$ cat src/rtl/i2c_reg_bank.sv
// i2c_reg_bank: byte-wide config register file behind the I2C slave.
// Holds the control, sticky IRQ, trigger period (shadowed commit) and timestamp snapshot registers.
module i2c_reg_bank #(
  parameter logic [7:0]  DEVICE_ID    = 8'hC5,
  parameter logic [7:0]  VERSION      = 8'h01,
  parameter logic [31:0] PERIOD_RESET = 32'd1000000
) (
  input  logic        clk,
  input  logic        rst,
  input  logic [7:0]  reg_addr,
  input  logic [7:0]  reg_wdata,
  input  logic        reg_wr_en,
  input  logic        reg_rd_en,
  output logic [7:0]  reg_rdata,
  input  logic [7:0]  status_in,
  input  logic [7:0]  event_in,
  input  logic [31:0] ts_count,
  output logic        ctrl_enable,
  output logic [1:0]  ctrl_mode,
  output logic [31:0] trig_period,
  output logic        trig_period_upd,
  output logic [31:0] ts_snapshot,
  output logic        irq
);
  logic [7:0]  r_rdata;
  logic        r_ctrl_enable;
  logic [1:0]  r_ctrl_mode;
  logic [7:0]  r_irq_stat;
  logic [7:0]  r_irq_mask;
  logic [7:0]  r_scratch;
  logic [23:0] r_shadow;
  logic [31:0] r_trig_period;
  logic        r_trig_period_upd;
  logic [31:0] r_ts_snapshot;
  logic        r_irq;
  logic [7:0]  w_rdata;
  logic [15:0] w_we;
  logic [7:0]  w_clr;
  logic        w_unused;
  assign w_unused = reg_rd_en;
  // one-hot write enable over the 16 low addresses; anything above 0x0F decodes to nothing
  assign w_we  = (reg_wr_en && reg_addr[7:4] == 4'h0) ? (16'd1 << reg_addr[3:0]) : 16'd0;
  assign w_clr = w_we[4] ? reg_wdata : 8'h00;
  always_comb begin
    w_rdata = 8'h00;
    case (reg_addr)
      8'h00: w_rdata = DEVICE_ID;
      8'h01: w_rdata = VERSION;
      8'h02: w_rdata = {4'h0, r_ctrl_mode, 1'b0, r_ctrl_enable};
      8'h03: w_rdata = status_in;
      8'h04: w_rdata = r_irq_stat;
      8'h05: w_rdata = r_irq_mask;
      8'h06: w_rdata = r_trig_period[7:0];
      8'h07: w_rdata = r_trig_period[15:8];
      8'h08: w_rdata = r_trig_period[23:16];
      8'h09: w_rdata = r_trig_period[31:24];
      8'h0A: w_rdata = r_ts_snapshot[7:0];
      8'h0B: w_rdata = r_ts_snapshot[15:8];
      8'h0C: w_rdata = r_ts_snapshot[23:16];
      8'h0D: w_rdata = r_ts_snapshot[31:24];
      8'h0E: w_rdata = r_scratch;
      default: w_rdata = 8'h00;
    endcase
  end
  always_ff @(posedge clk or posedge rst) begin
    if (rst) begin
      r_rdata           <= 8'h00;
      r_ctrl_enable     <= 1'b0;
      r_ctrl_mode       <= 2'b00;
      r_irq_stat        <= 8'h00;
      r_irq_mask        <= 8'h00;
      r_scratch         <= 8'h00;
      r_shadow          <= 24'h0;
      r_trig_period     <= PERIOD_RESET;
      r_trig_period_upd <= 1'b0;
      r_ts_snapshot     <= 32'h0;
      r_irq             <= 1'b0;
    end else begin
      r_rdata           <= w_rdata;
      r_trig_period_upd <= w_we[9];
      r_irq_stat        <= (r_irq_stat & ~w_clr) | event_in;
      r_irq             <= |(r_irq_stat & r_irq_mask);
      if (w_we[2]) begin
        r_ctrl_enable <= reg_wdata[0];
        r_ctrl_mode   <= reg_wdata[3:2];
        if (reg_wdata[1]) r_ts_snapshot <= ts_count;
      end
      if (w_we[5]) r_irq_mask <= reg_wdata;
      if (w_we[6]) r_shadow[7:0] <= reg_wdata;
      if (w_we[7]) r_shadow[15:8] <= reg_wdata;
      if (w_we[8]) r_shadow[23:16] <= reg_wdata;
      if (w_we[9]) r_trig_period <= {reg_wdata, r_shadow};
      if (w_we[14]) r_scratch <= reg_wdata;
    end
  end
  assign reg_rdata       = r_rdata;
  assign ctrl_enable     = r_ctrl_enable;
  assign ctrl_mode       = r_ctrl_mode;
  assign trig_period     = r_trig_period;
  assign trig_period_upd = r_trig_period_upd;
  assign ts_snapshot     = r_ts_snapshot;
  assign irq             = r_irq;
endmodule
$ cat config.mk
export PLATFORM = ihp-sg13g2
export DESIGN_NAME = i2c_reg_bank
export DESIGN_NICKNAME = d
export VERILOG_FILES = /design/src/rtl/i2c_reg_bank.sv
export SDC_FILE = /design/constraint.sdc
export NUM_CORES = 1
export LEC_CHECK = 0
export BUFFER_PORTS_ARGS = -buffer_cell sg13g2_buf_2
export CAP_MARGIN = 20
export CORE_ASPECT_RATIO = 1.25
export CORE_MARGIN = 18
export CORE_UTILIZATION = 30
export DETAILED_ROUTE_END_ITERATION = 7
export SKIP_CTS_REPAIR_TIMING = 1
export SLEW_MARGIN = 10
export SYNTH_ARGS = -nofsm -noshare
export SYNTH_HDL_FRONTEND = slang
export SYNTH_SLANG_ARGS = --single-unit
export TNS_END_PERCENT = 5
$ cat constraint.sdc
create_clock -name clk -period 2.4 [get_ports clk]
set_input_delay 0.12 -clock clk [delete_from_list [all_inputs] [get_ports clk]]
set_output_delay 0.12 -clock clk [all_outputs]
set_load 0.1 [all_outputs]
==> results of run 1 <==
## worst register-to-register path, stage by stage, from the launching register on
cell and delay, ns:
dfrbpq_1 0.18, inv_1 0.06, mux2_1 0.11, a22oi_1 0.06, mux2_1 0.14, a221oi_1 0.20
## sequential cells by signal (all words and copies together) (netlist names)
register and flops:
irq 1, reg_rdata 8, trig_period_upd 1, r_irq_stat 8, r_scratch 8, ctrl_mode 2, ctrl_enable 1, r_shadow 24
ts_snapshot 32, trig_period 32, r_irq_mask 8
## kinds of logic (layout without fill, tap and decap cells)
| group | Yosys count | in the layout | share of synthesized area, % |
|---|---|---|---|
| AO/OA/AOI/OAI | 77 | 77 | 7.90 |
| flip-flops | 125 | 125 | 59.2 |
| AND/OR/NAND/NOR | 85 | 85 | 7.16 |
| buffers and inverters | 53 | 304 | 4.07 |
| multiplexers | 118 | 118 | 21.7 |
## routing by layer
metal | part of all wire [%] | vias to the layer above | wire length (um)
Metal3 | 44 | 91 | 11700
Metal2 | 51 | 2062 | 13600
Metal1 | - | 2254 | -
Metal5 | 0.057 | - | 15
Metal4 | 4.0 | 2 | 1070
## report_power, final
part | internal, W | switching, W
logic | 0.000154 | 0.000274
registers | 0.00290 | 0.0000291
clock network | 0.00197 | 0.000793
total | 0.00503 | 0.00110
## worst paths after layout
kind                                                  start                          end  slack, ns  depth (start not counted)
worst max-delay path                            reg_addr[3]  trig_period[23]$_DFFE_PP0P_       0.84                          8
worst max register to register  trig_period[14]$_DFFE_PP1P_       reg_rdata[6]$_DFF_PP0_       1.48                          5
worst min-delay path                           reg_wdata[1]     r_scratch[1]$_DFFE_PP0P_       0.01                          2
min in group asynchronous                               rst  trig_period[24]$_DFFE_PP0P_       0.03                          2
worst min register to register      r_shadow[9]$_DFFE_PP0P_   trig_period[9]$_DFFE_PP1P_       0.27                          1
max in group asynchronous                               rst     r_shadow[19]$_DFFE_PP0P_       1.67                          5
## cells in the final DEF, fill, tap and decap left out, drive strengths merged, types with 7 or more instances in the layout
cell / netlist / layout
o21ai: 24 / 24
dfrbpq: 125 / 125
a221oi: 9 / 9
a21oi: 14 / 14
a22oi: 21 / 21
nor2: 19 / 19
a21o: 9 / 9
inv: 16 / 19
nor4: 7 / 7
dlygate4sd3: 0 / 41
nand2: 30 / 30
buf: 37 / 244
mux2: 113 / 113
## per-stage QoR
stage          worst slack, ns  total power, W
3_3_place_gp             0.646         0.00333
3_5_place_dp             0.628         0.00334
4_1_cts                   1.03         0.00610
6_report                 0.845         0.00612
5_1_grt                  0.702         0.00629
2_1_floorplan            0.976         0.00321
## cell type report
class	count	area share [%]
Clock buffer	49	10.8
Inverter	16	0.640
Timing Repair Buffer	236	17.0
Sequential cell	125	44.1
Multi-Input combinational cell	280	27.3
Clock inverter	3	0.117
==> flow_summary.yaml, run 1 <==
synth:
  synth_commonest_cells: "dfrbpq_1 (125), mux2_1 (113), buf_1 (28), nand2_1 (28), o21ai_1 (24)"
  ys_warn_count: 1
  yosysSeqAreaShare_pct: 59.2
  synth_cell_types: 27
  post_synth_main_area_contributors: "dfrbpq_1 (59%), mux2_1 (20%), a22oi_1 (2.2%)"
  synth_area_leader_cell: "dfrbpq_1"
  synth_top_area_share_pct: 59.2
  synthesis.instances: 458
  per_instance_average_area_after_synthesis_um2: 22.6
  postSynth.topFlopCell: "dfrbpq_1"
  synth_seq_cells: 125
  synth.net_count: 526
  mappedNetlistArea_mm2: 0.0103
  synthMostInstantiatedCell: "dfrbpq_1"
route:
  routed_wl_um: 26400
  drt-wirelength-per-cell_um: 37.3
  post-route-drc-count: 0
  num_vias: 4409
  drt_pass1_iterations: 5
  viasPerCell: 6.22
  detailedRoute.firstIterationViolations: 211
  detail-route-antenna-nets: 0
critical_path:
  crit_top_cell: "buf_1"
  worst_path_largest_cell_delay_ns: 0.38
  critPathTopFamily: "buffers and inverters"
  timing.critical_path.buf_inv: 5
  critPathKind: "in -> reg"
  critical_path.startpoint_type: "input pin"
  path_max_fanout: 8
  timing.critical_path.cells: "dlygate4sd3_1 -> buf_2 -> inv_1 -> nor2_1 -> nand3_1 -> buf_1 -> buf_1 -> mux2_1"
  worst-endpoint-arrival_ns: 1.80
  end_kind: "flop"
  timing.critical_path.required_ns: 2.64
  cp_slowest_cell: "dlygate4sd3_1"
timing:
  final_min_period_over_clock_period_pct: 64.8
  grt_setup_unrepaired: "false"
  setup_viol: 0
  report.final.slew_viol_count: 0
  final_hold_viol_count: 0
  clock-skew-final_ns: 0.00649
  timing.fmax_mhz: 643
  worst_slew_margin_rel_pct: 77.0
  timing.final.crit_period_ns: 1.56
  fanout_violations: 1
  setup_total_negative_slack_ns: 0
  tightest_slew_ns: 0.576
  fin_worst_hold_slack_ns: 0.0106
global_routing:
  grt_remaining_overflow: 0
  grtUsageTotal_pct: 6.94
  global_route.peak_usage_layer: "Metal2"
  first_global_vias: 4596
  antenna_found_initial: 0
  gr-usage-metal3_pct: 11.0
  grt_util_metal2_pct: 17.5
  grt_max_degree: 17
  grt_first_pass_wirelength_um: 36600
  grt_util_metal4_pct: 0
placement:
  io_buffer_count: 143
  dp_hpwl_um: 20000
  post-place-cells: 616
  dpl_cell_area_mm2: 0.0117
  gpl_wtd_cong: 0.535
layout:
  antennaDiodeCount: 0
  nets: 776
  final_cell_count_no_fill: 709
  area.growth.synth_to_final_pct: 34.4
  post_route_cells_drive_above_1_share_pct: 28.5
  final_cell_area_mm2: 0.0139
  layout.core_utilization_pct: 41.1
  multiInputGateArea_mm2: 0.00380
  sequential_cell_area_in_the_final_layout_mm2: 0.00612
  fillerInstances: 1979
cts:
  cts_num_sinks: 125
  cts-buffers-inserted: 49
  clock_pin_slew_worst_setup_and_hold_paths_ns: 0.02
  clock_latency_on_the_worst_skew_pair_ns: 0.36
  cts.path.max_buffers: 3
  cts-htree-levels: 5
  cts_tree: "done"
  cts_root_buf: "buf_8"
power:
  power_per_standard_cell_area_mw_per_mm2: 441
  power.static_leakage_nw: 1360
  max_ir_drop_vdd_uv: 16600
worst_hold_path:
  hp-class: "in -> reg"
floorplanning:
  floorplan.io_pins: 145
  nWellTaps: 0
  die-area_mm2: 0.0492
  starting_density_of_the_core_pct: 30.6
  dieWidth_um: 202
  die_extent_in_y_um: 244
  floorplan.core_area_mm2: 0.0338
  core.rowCount: 54
job:
  max_cap_viol_count: 0
status:
  run_status: "complete, but fails checks"
  violated_checks: "max-fanout violations"
(Power assumes the default switching activity.)
==> inputs of run 2 (changes only) <==
Clock period 2.4 ns to 1.35 ns, I/O delays scaled along.
==> flow_summary.yaml, run 2 (synthesis results as in run 1) <==
timing:
  grt_setup_unrepaired: "false"
  final_hold_viol_count: 0
  tightest_slew_ns: 0.261
  timing.final.crit_period_ns: 1.15
  setup_viol: 0
  worst_slew_margin_rel_pct: 89.6
  timing.fmax_mhz: 866
  clock-skew-final_ns: 0.00918
  report.final.slew_viol_count: 0
  final_min_period_over_clock_period_pct: 85.5
  fanout_violations: 1
cts:
  cts_tree: "done"
  cts-htree-levels: 5
  clock_latency_on_the_worst_skew_pair_ns: 0.37
  cts_num_sinks: 125
  clock_pin_slew_worst_setup_and_hold_paths_ns: 0.02
  cts_root_buf: "buf_8"
  cts-buffers-inserted: 49
  cts.path.max_buffers: 3
placement:
  dp_hpwl_um: 20600
  gpl_wtd_cong: 0.542
  io_buffer_count: 143
  dpl_cell_area_mm2: 0.0120
power:
  internal_power_w: 0.00896
  clock_power_share_pct: 44.9
  power.static_leakage_nw: 1340
  share_comb_of_total_power_pct: 7.3
  power_per_standard_cell_area_mw_per_mm2: 760
  p_switching_w: 0.00193
  max_ir_drop_vdd_uv: 31100
  p_sw_share_pct: 17.7
  share_seq_of_total_power_pct: 47.8
layout:
  multiInputGateArea_mm2: 0.00380
  fillerInstances: 1967
  antennaDiodeCount: 0
  nets: 806
  sequential_cell_area_in_the_final_layout_mm2: 0.00612
  most_frequent_standard_cell_in_the_layout_excluding_fill_and_tap_cells: "buf_2"
  post_route_cells_drive_above_1_share_pct: 30.2
  layout.core_utilization_pct: 42.4
  area.growth.synth_to_final_pct: 38.5
  final_cell_area_mm2: 0.0143
  final_cell_mix: "buf_2 (159), dfrbpq_1 (125), mux2_1 (113), dlygate4sd3_1 (50), buf_1 (48)"
critical_path:
  timing.critical_path.cells: "dlygate4sd3_1 -> buf_2 -> inv_1 -> nor2_1 -> nand3_1 -> buf_2 -> buf_2 -> mux2_1"
  timing.critical_path.from: "reg_addr[3]"
  critical_path.startpoint_type: "input pin"
  timing.critical_path.required_ns: 1.60
  critPathKind: "in -> reg"
  path_max_fanout: 8
  crit_top_cell: "buf_2"
  end_kind: "flop"
  worst-endpoint-arrival_ns: 1.40
  critPathTopFamily: "buffers and inverters"
  critical_path.reg2reg.startpoint: "trig_period[14]$_DFFE_PP1P_"
  cp_slowest_cell: "dlygate4sd3_1"
  timing.critical_path.buf_inv: 5
  worst_path_largest_cell_delay_ns: 0.36
global_routing:
  grt_max_degree: 17
  first_global_vias: 4597
  grtUsageTotal_pct: 6.99
  grt_remaining_overflow: 0
  antenna_found_initial: 0
  grt_first_pass_wirelength_um: 36900
status:
  run_status: "complete, but fails checks"
  violated_checks: "max-fanout violations"
job:
  max_cap_viol_count: 0
floorplanning:
  nWellTaps: 0
  dieWidth_um: 202
  floorplan.io_pins: 145
  die_extent_in_y_um: 244
  floorplan.core_area_mm2: 0.0338
  die-area_mm2: 0.0492
  starting_density_of_the_core_pct: 30.6
  core.rowCount: 54
route:
  detail-route-antenna-nets: 0
  wirelength_metal2_um: 13400
  detailedRoute.firstIterationViolations: 226
  num_vias: 4515
  route.metal4.wl_um: 1070
  wl_metal3_um: 12000
  post-route-drc-count: 0
  drt-wirelength-per-cell_um: 35.8
  viasPerCell: 6.11
  drt_pass1_iterations: 4
  routed_wl_um: 26500
worst_hold_path:
  hp-class: "in -> reg"
  worst_hold_startpoint: "status_in[1]"
## run 2: final timing paths
| path | endpoint | slack [ns] | cells after the start |
|---|---|---|---|
| max in group asynchronous | r_irq_mask[6]$_DFFE_PP0P_ | 0.53 | 5 |
| hold / removal | reg_rdata[1]$_DFF_PP0_ | 0.03 | 4 |
| hold reg to reg | trig_period[17]$_DFFE_PP1P_ | 0.27 | 1 |
| setup reg to reg | reg_rdata[6]$_DFF_PP0_ | 0.36 | 5 |
| min in group asynchronous | r_shadow[23]$_DFFE_PP0P_ | 0.35 | 3 |
| setup / recovery | trig_period[20]$_DFFE_PP0P_ | 0.20 | 8 |
## run 2: power by group through the flow
stage	Combinational, W	Clock, W	Sequential (W)
after CTS	0.000705	0.00493	0.00521
after global placement	0.000699	0	0.00524
after floorplan	0.000290	0	0.00541
after global routing	0.000841	0.00510	0.00522
final	0.000791	0.00489	0.00521
after detailed placement	0.000703	0	0.00525
## run 2: routing by layer
layer | up-vias | track usage [%] | part of all wire [%]
Metal5 | - | 0 | 0
Metal1 | 2316 | - | -
Metal3 | 109 | 11.4 | 45
Metal4 | 0 | 0.0736 | 4.1
Metal2 | 2090 | 17.2 | 51
## run 2: per-stage QoR
stage	setup slack [ns]	power, W	hold slack, ns	TNS (ns)	std cells
4_1_cts	0.374	0.0108	-0.161	0	689
2_1_floorplan	0.0923	0.00570	0.165	0	458
6_report	0.196	0.0109	0.0298	0	739
5_1_grt	0.151	0.0112	0.00722	0	739
3_3_place_gp	-0.00571	0.00594	0.230	-0.0208	637
3_5_place_dp	0.0116	0.00595	0.234	0	637
## run 2: layout make-up
| type | count | area share [%] |
|---|---|---|
| sequential | 125 | 42.7 |
| multi-input combinational | 280 | 26.5 |
| timing repair buffer | 266 | 19.5 |
| clock buffer | 49 | 10.5 |
| inverter | 16 | 0.646 |
| clock inverter | 3 | 0.114 |
## run 2: worst register-to-register path, delay by kind of cell (launching register included)
family | cells | stage delay [ns]
compound gates | 2 | 0.32
buf+inv | 1 | 0.07
flops | 1 | 0.17
mux | 2 | 0.24
==> inputs of run 3 (changes only) <==
Clock period 1.35 ns to 1.4 ns, I/O delays scaled along.
==> flow_summary.yaml, run 3 (synthesis results as in run 1) <==
critical_path:
  end_kind: "flop"
  timing.critical_path.cells: "buf_2 -> nor4_1 -> buf_1 -> nand2_2 -> nor4_2 -> buf_4 -> nand2_1 -> a21o_1 -> dlygate4sd3_1"
  regToRegEndpoint: "reg_rdata[6]$_DFF_PP0_"
  path_max_fanout: 8
  critical_path.reg2reg.startpoint: "trig_period[14]$_DFFE_PP1P_"
  worst_path_largest_cell_delay_ns: 0.37
  reg2reg_depth: 5
  critPathKind: "in -> reg"
  timing.critical_path.required_ns: 1.64
  setup.reg_to_reg.worst_slack_ns: 0.44
  worst-endpoint-arrival_ns: 1.45
  cp_slowest_cell: "dlygate4sd3_1"
  critical_path.startpoint_type: "input pin"
placement:
  post-place-ws_ns: 0.0326
  io_buffer_count: 143
  gpl_wtd_cong: 0.540
  post-place-cells: 647
  dp_hpwl_um: 20600
route:
  routed_wl_um: 26800
  drt-wirelength-per-cell_um: 35.7
  viasPerCell: 6.06
  drt_pass1_iterations: 4
  detail-route-antenna-nets: 0
  num_vias: 4547
  post-route-drc-count: 0
  detailedRoute.firstIterationViolations: 198
floorplanning:
  core.rowCount: 54
  die_extent_in_y_um: 244
  dieWidth_um: 202
  floorplan.core_area_mm2: 0.0338
  die-area_mm2: 0.0492
  floorplan.io_pins: 145
  nWellTaps: 0
  starting_density_of_the_core_pct: 30.6
global_routing:
  grt_first_pass_wirelength_um: 37400
  grtUsageTotal_pct: 7.06
  grt_remaining_overflow: 0
  grt_max_degree: 17
  antenna_found_initial: 0
  first_global_vias: 4720
cts:
  clock_latency_on_the_worst_skew_pair_ns: 0.36
  cts-buffers-inserted: 49
  cts-htree-levels: 5
  cts_tree: "done"
  cts_root_buf: "buf_8"
  clock_pin_slew_worst_setup_and_hold_paths_ns: 0.02
  cts.path.max_buffers: 3
  cts_num_sinks: 125
timing:
  worst_slew_margin_rel_pct: 90.5
  grt_setup_unrepaired: "false"
  fanout_violations: 1
  setup_viol: 0
  timing.fmax_mhz: 829
  timing.final.crit_period_ns: 1.21
  final_min_period_over_clock_period_pct: 86.2
  report.final.slew_viol_count: 0
  final_hold_viol_count: 0
  setup_total_negative_slack_ns: 0
  tightest_slew_ns: 0.237
  final.setup.worst_slack_ns: 0.194
  clock-skew-final_ns: 0.00927
layout:
  antennaDiodeCount: 0
  nets: 817
  area.growth.synth_to_final_pct: 38.9
  layout.core_utilization_pct: 42.5
  final_cell_count_no_fill: 750
  final_cell_mix: "buf_2 (157), dfrbpq_1 (125), mux2_1 (113), buf_1 (61), dlygate4sd3_1 (51)"
  post_route_cells_drive_above_1_share_pct: 29.3
  most_frequent_standard_cell_in_the_layout_excluding_fill_and_tap_cells: "buf_2"
  fillerInstances: 1980
power:
  clock_power_share_pct: 44.9
  p_sw_share_pct: 17.8
  p_switching_w: 0.00187
  share_comb_of_total_power_pct: 7.3
  max_ir_drop_vdd_uv: 13700
  share_seq_of_total_power_pct: 47.8
  internal_power_w: 0.00865
  power.static_leakage_nw: 1340
  power_per_standard_cell_area_mw_per_mm2: 732
status:
  violated_checks: "max-fanout violations"
  run_status: "complete, but fails checks"
worst_hold_path:
  worst_hold_startpoint: "status_in[1]"
  worst_hold_path.endpoint: "reg_rdata[1]$_DFF_PP0_"
  hp-class: "in -> reg"
  hold_depth: 4
job:
  max_cap_viol_count: 0
==> run 3: cell types whose count changed in the layout (fill, tap and decap cells not counted) <==
cell,before,now
inv_2,0,1
dlygate4sd3_1,50,51
inv_4,1,0
buf_8,39,35
buf_2,159,157
buf_1,48,61
buf_4,3,6
==> run 3: metrics by stage <==
| step | hold slack (ns) | power, W | cell area [um2] |
|---|---|---|---|
| final | 0.0292 | 0.0105 | 14400 |
| after global routing | 0.0256 | 0.0108 | 14400 |
| after CTS | -0.156 | 0.0105 | 13500 |
| after detailed placement | 0.234 | 0.00574 | 12000 |
| after global placement | 0.233 | 0.00573 | 12000 |
| after floorplan | 0.167 | 0.00550 | 10300 |
==> run 3: layout make-up <==
type	instances	area, um2	area share, %
clock inverter	3	16.3	0.114
sequential	125	6120	42.6
multi-input combinational	280	3800	26.4
inverter	16	88.9	0.619
clock buffer	49	1500	10.5
timing repair buffer	277	2830	19.7
==> run 3: worst max path at each step <==
stage / from / slack, ns / depth (start not counted) / end
6_report: reg_addr[6] / 0.19 / 9 / r_irq_stat[1]$_DFF_PP0_
5_1_grt: reg_addr[6] / 0.11 / 9 / r_irq_stat[1]$_DFF_PP0_
4_1_cts: trig_period[14]$_DFFE_PP1P_ / 0.41 / 5 / reg_rdata[6]$_DFF_PP0_
3_5_place_dp: reg_addr[6] / 0.03 / 8 / ts_snapshot[29]$_DFFE_PP0P_
3_3_place_gp: reg_addr[6] / 0.05 / 8 / ts_snapshot[16]$_DFFE_PP0P_
2_1_floorplan: rst / 0.03 / 1 / ctrl_enable$_DFFE_PP0P_
==> run 3: per-layer routing <==
layer   GRT usage [%]  vias up  wire [um]
Metal4              0        0        700
Metal3           11.1       81      11700
Metal2           18.0     2131      14400
Metal1              -     2335          -
Metal5              0        -          0
==> run 3: power groups by stage <==
stage	Combinational (W)	Clock [W]	Sequential, W
final	0.000766	0.00472	0.00502
after global routing	0.000813	0.00493	0.00503
after CTS	0.000684	0.00475	0.00502
after detailed placement	0.000681	0	0.00506
after global placement	0.000676	0	0.00506
after floorplan	0.000279	0	0.00522
==> run 3: critical path, delay by kind of cell <==
family          cells  cell delay [ns]
buf+inv             4             0.74
simple gates        4             0.51
compound gates      1             0.12
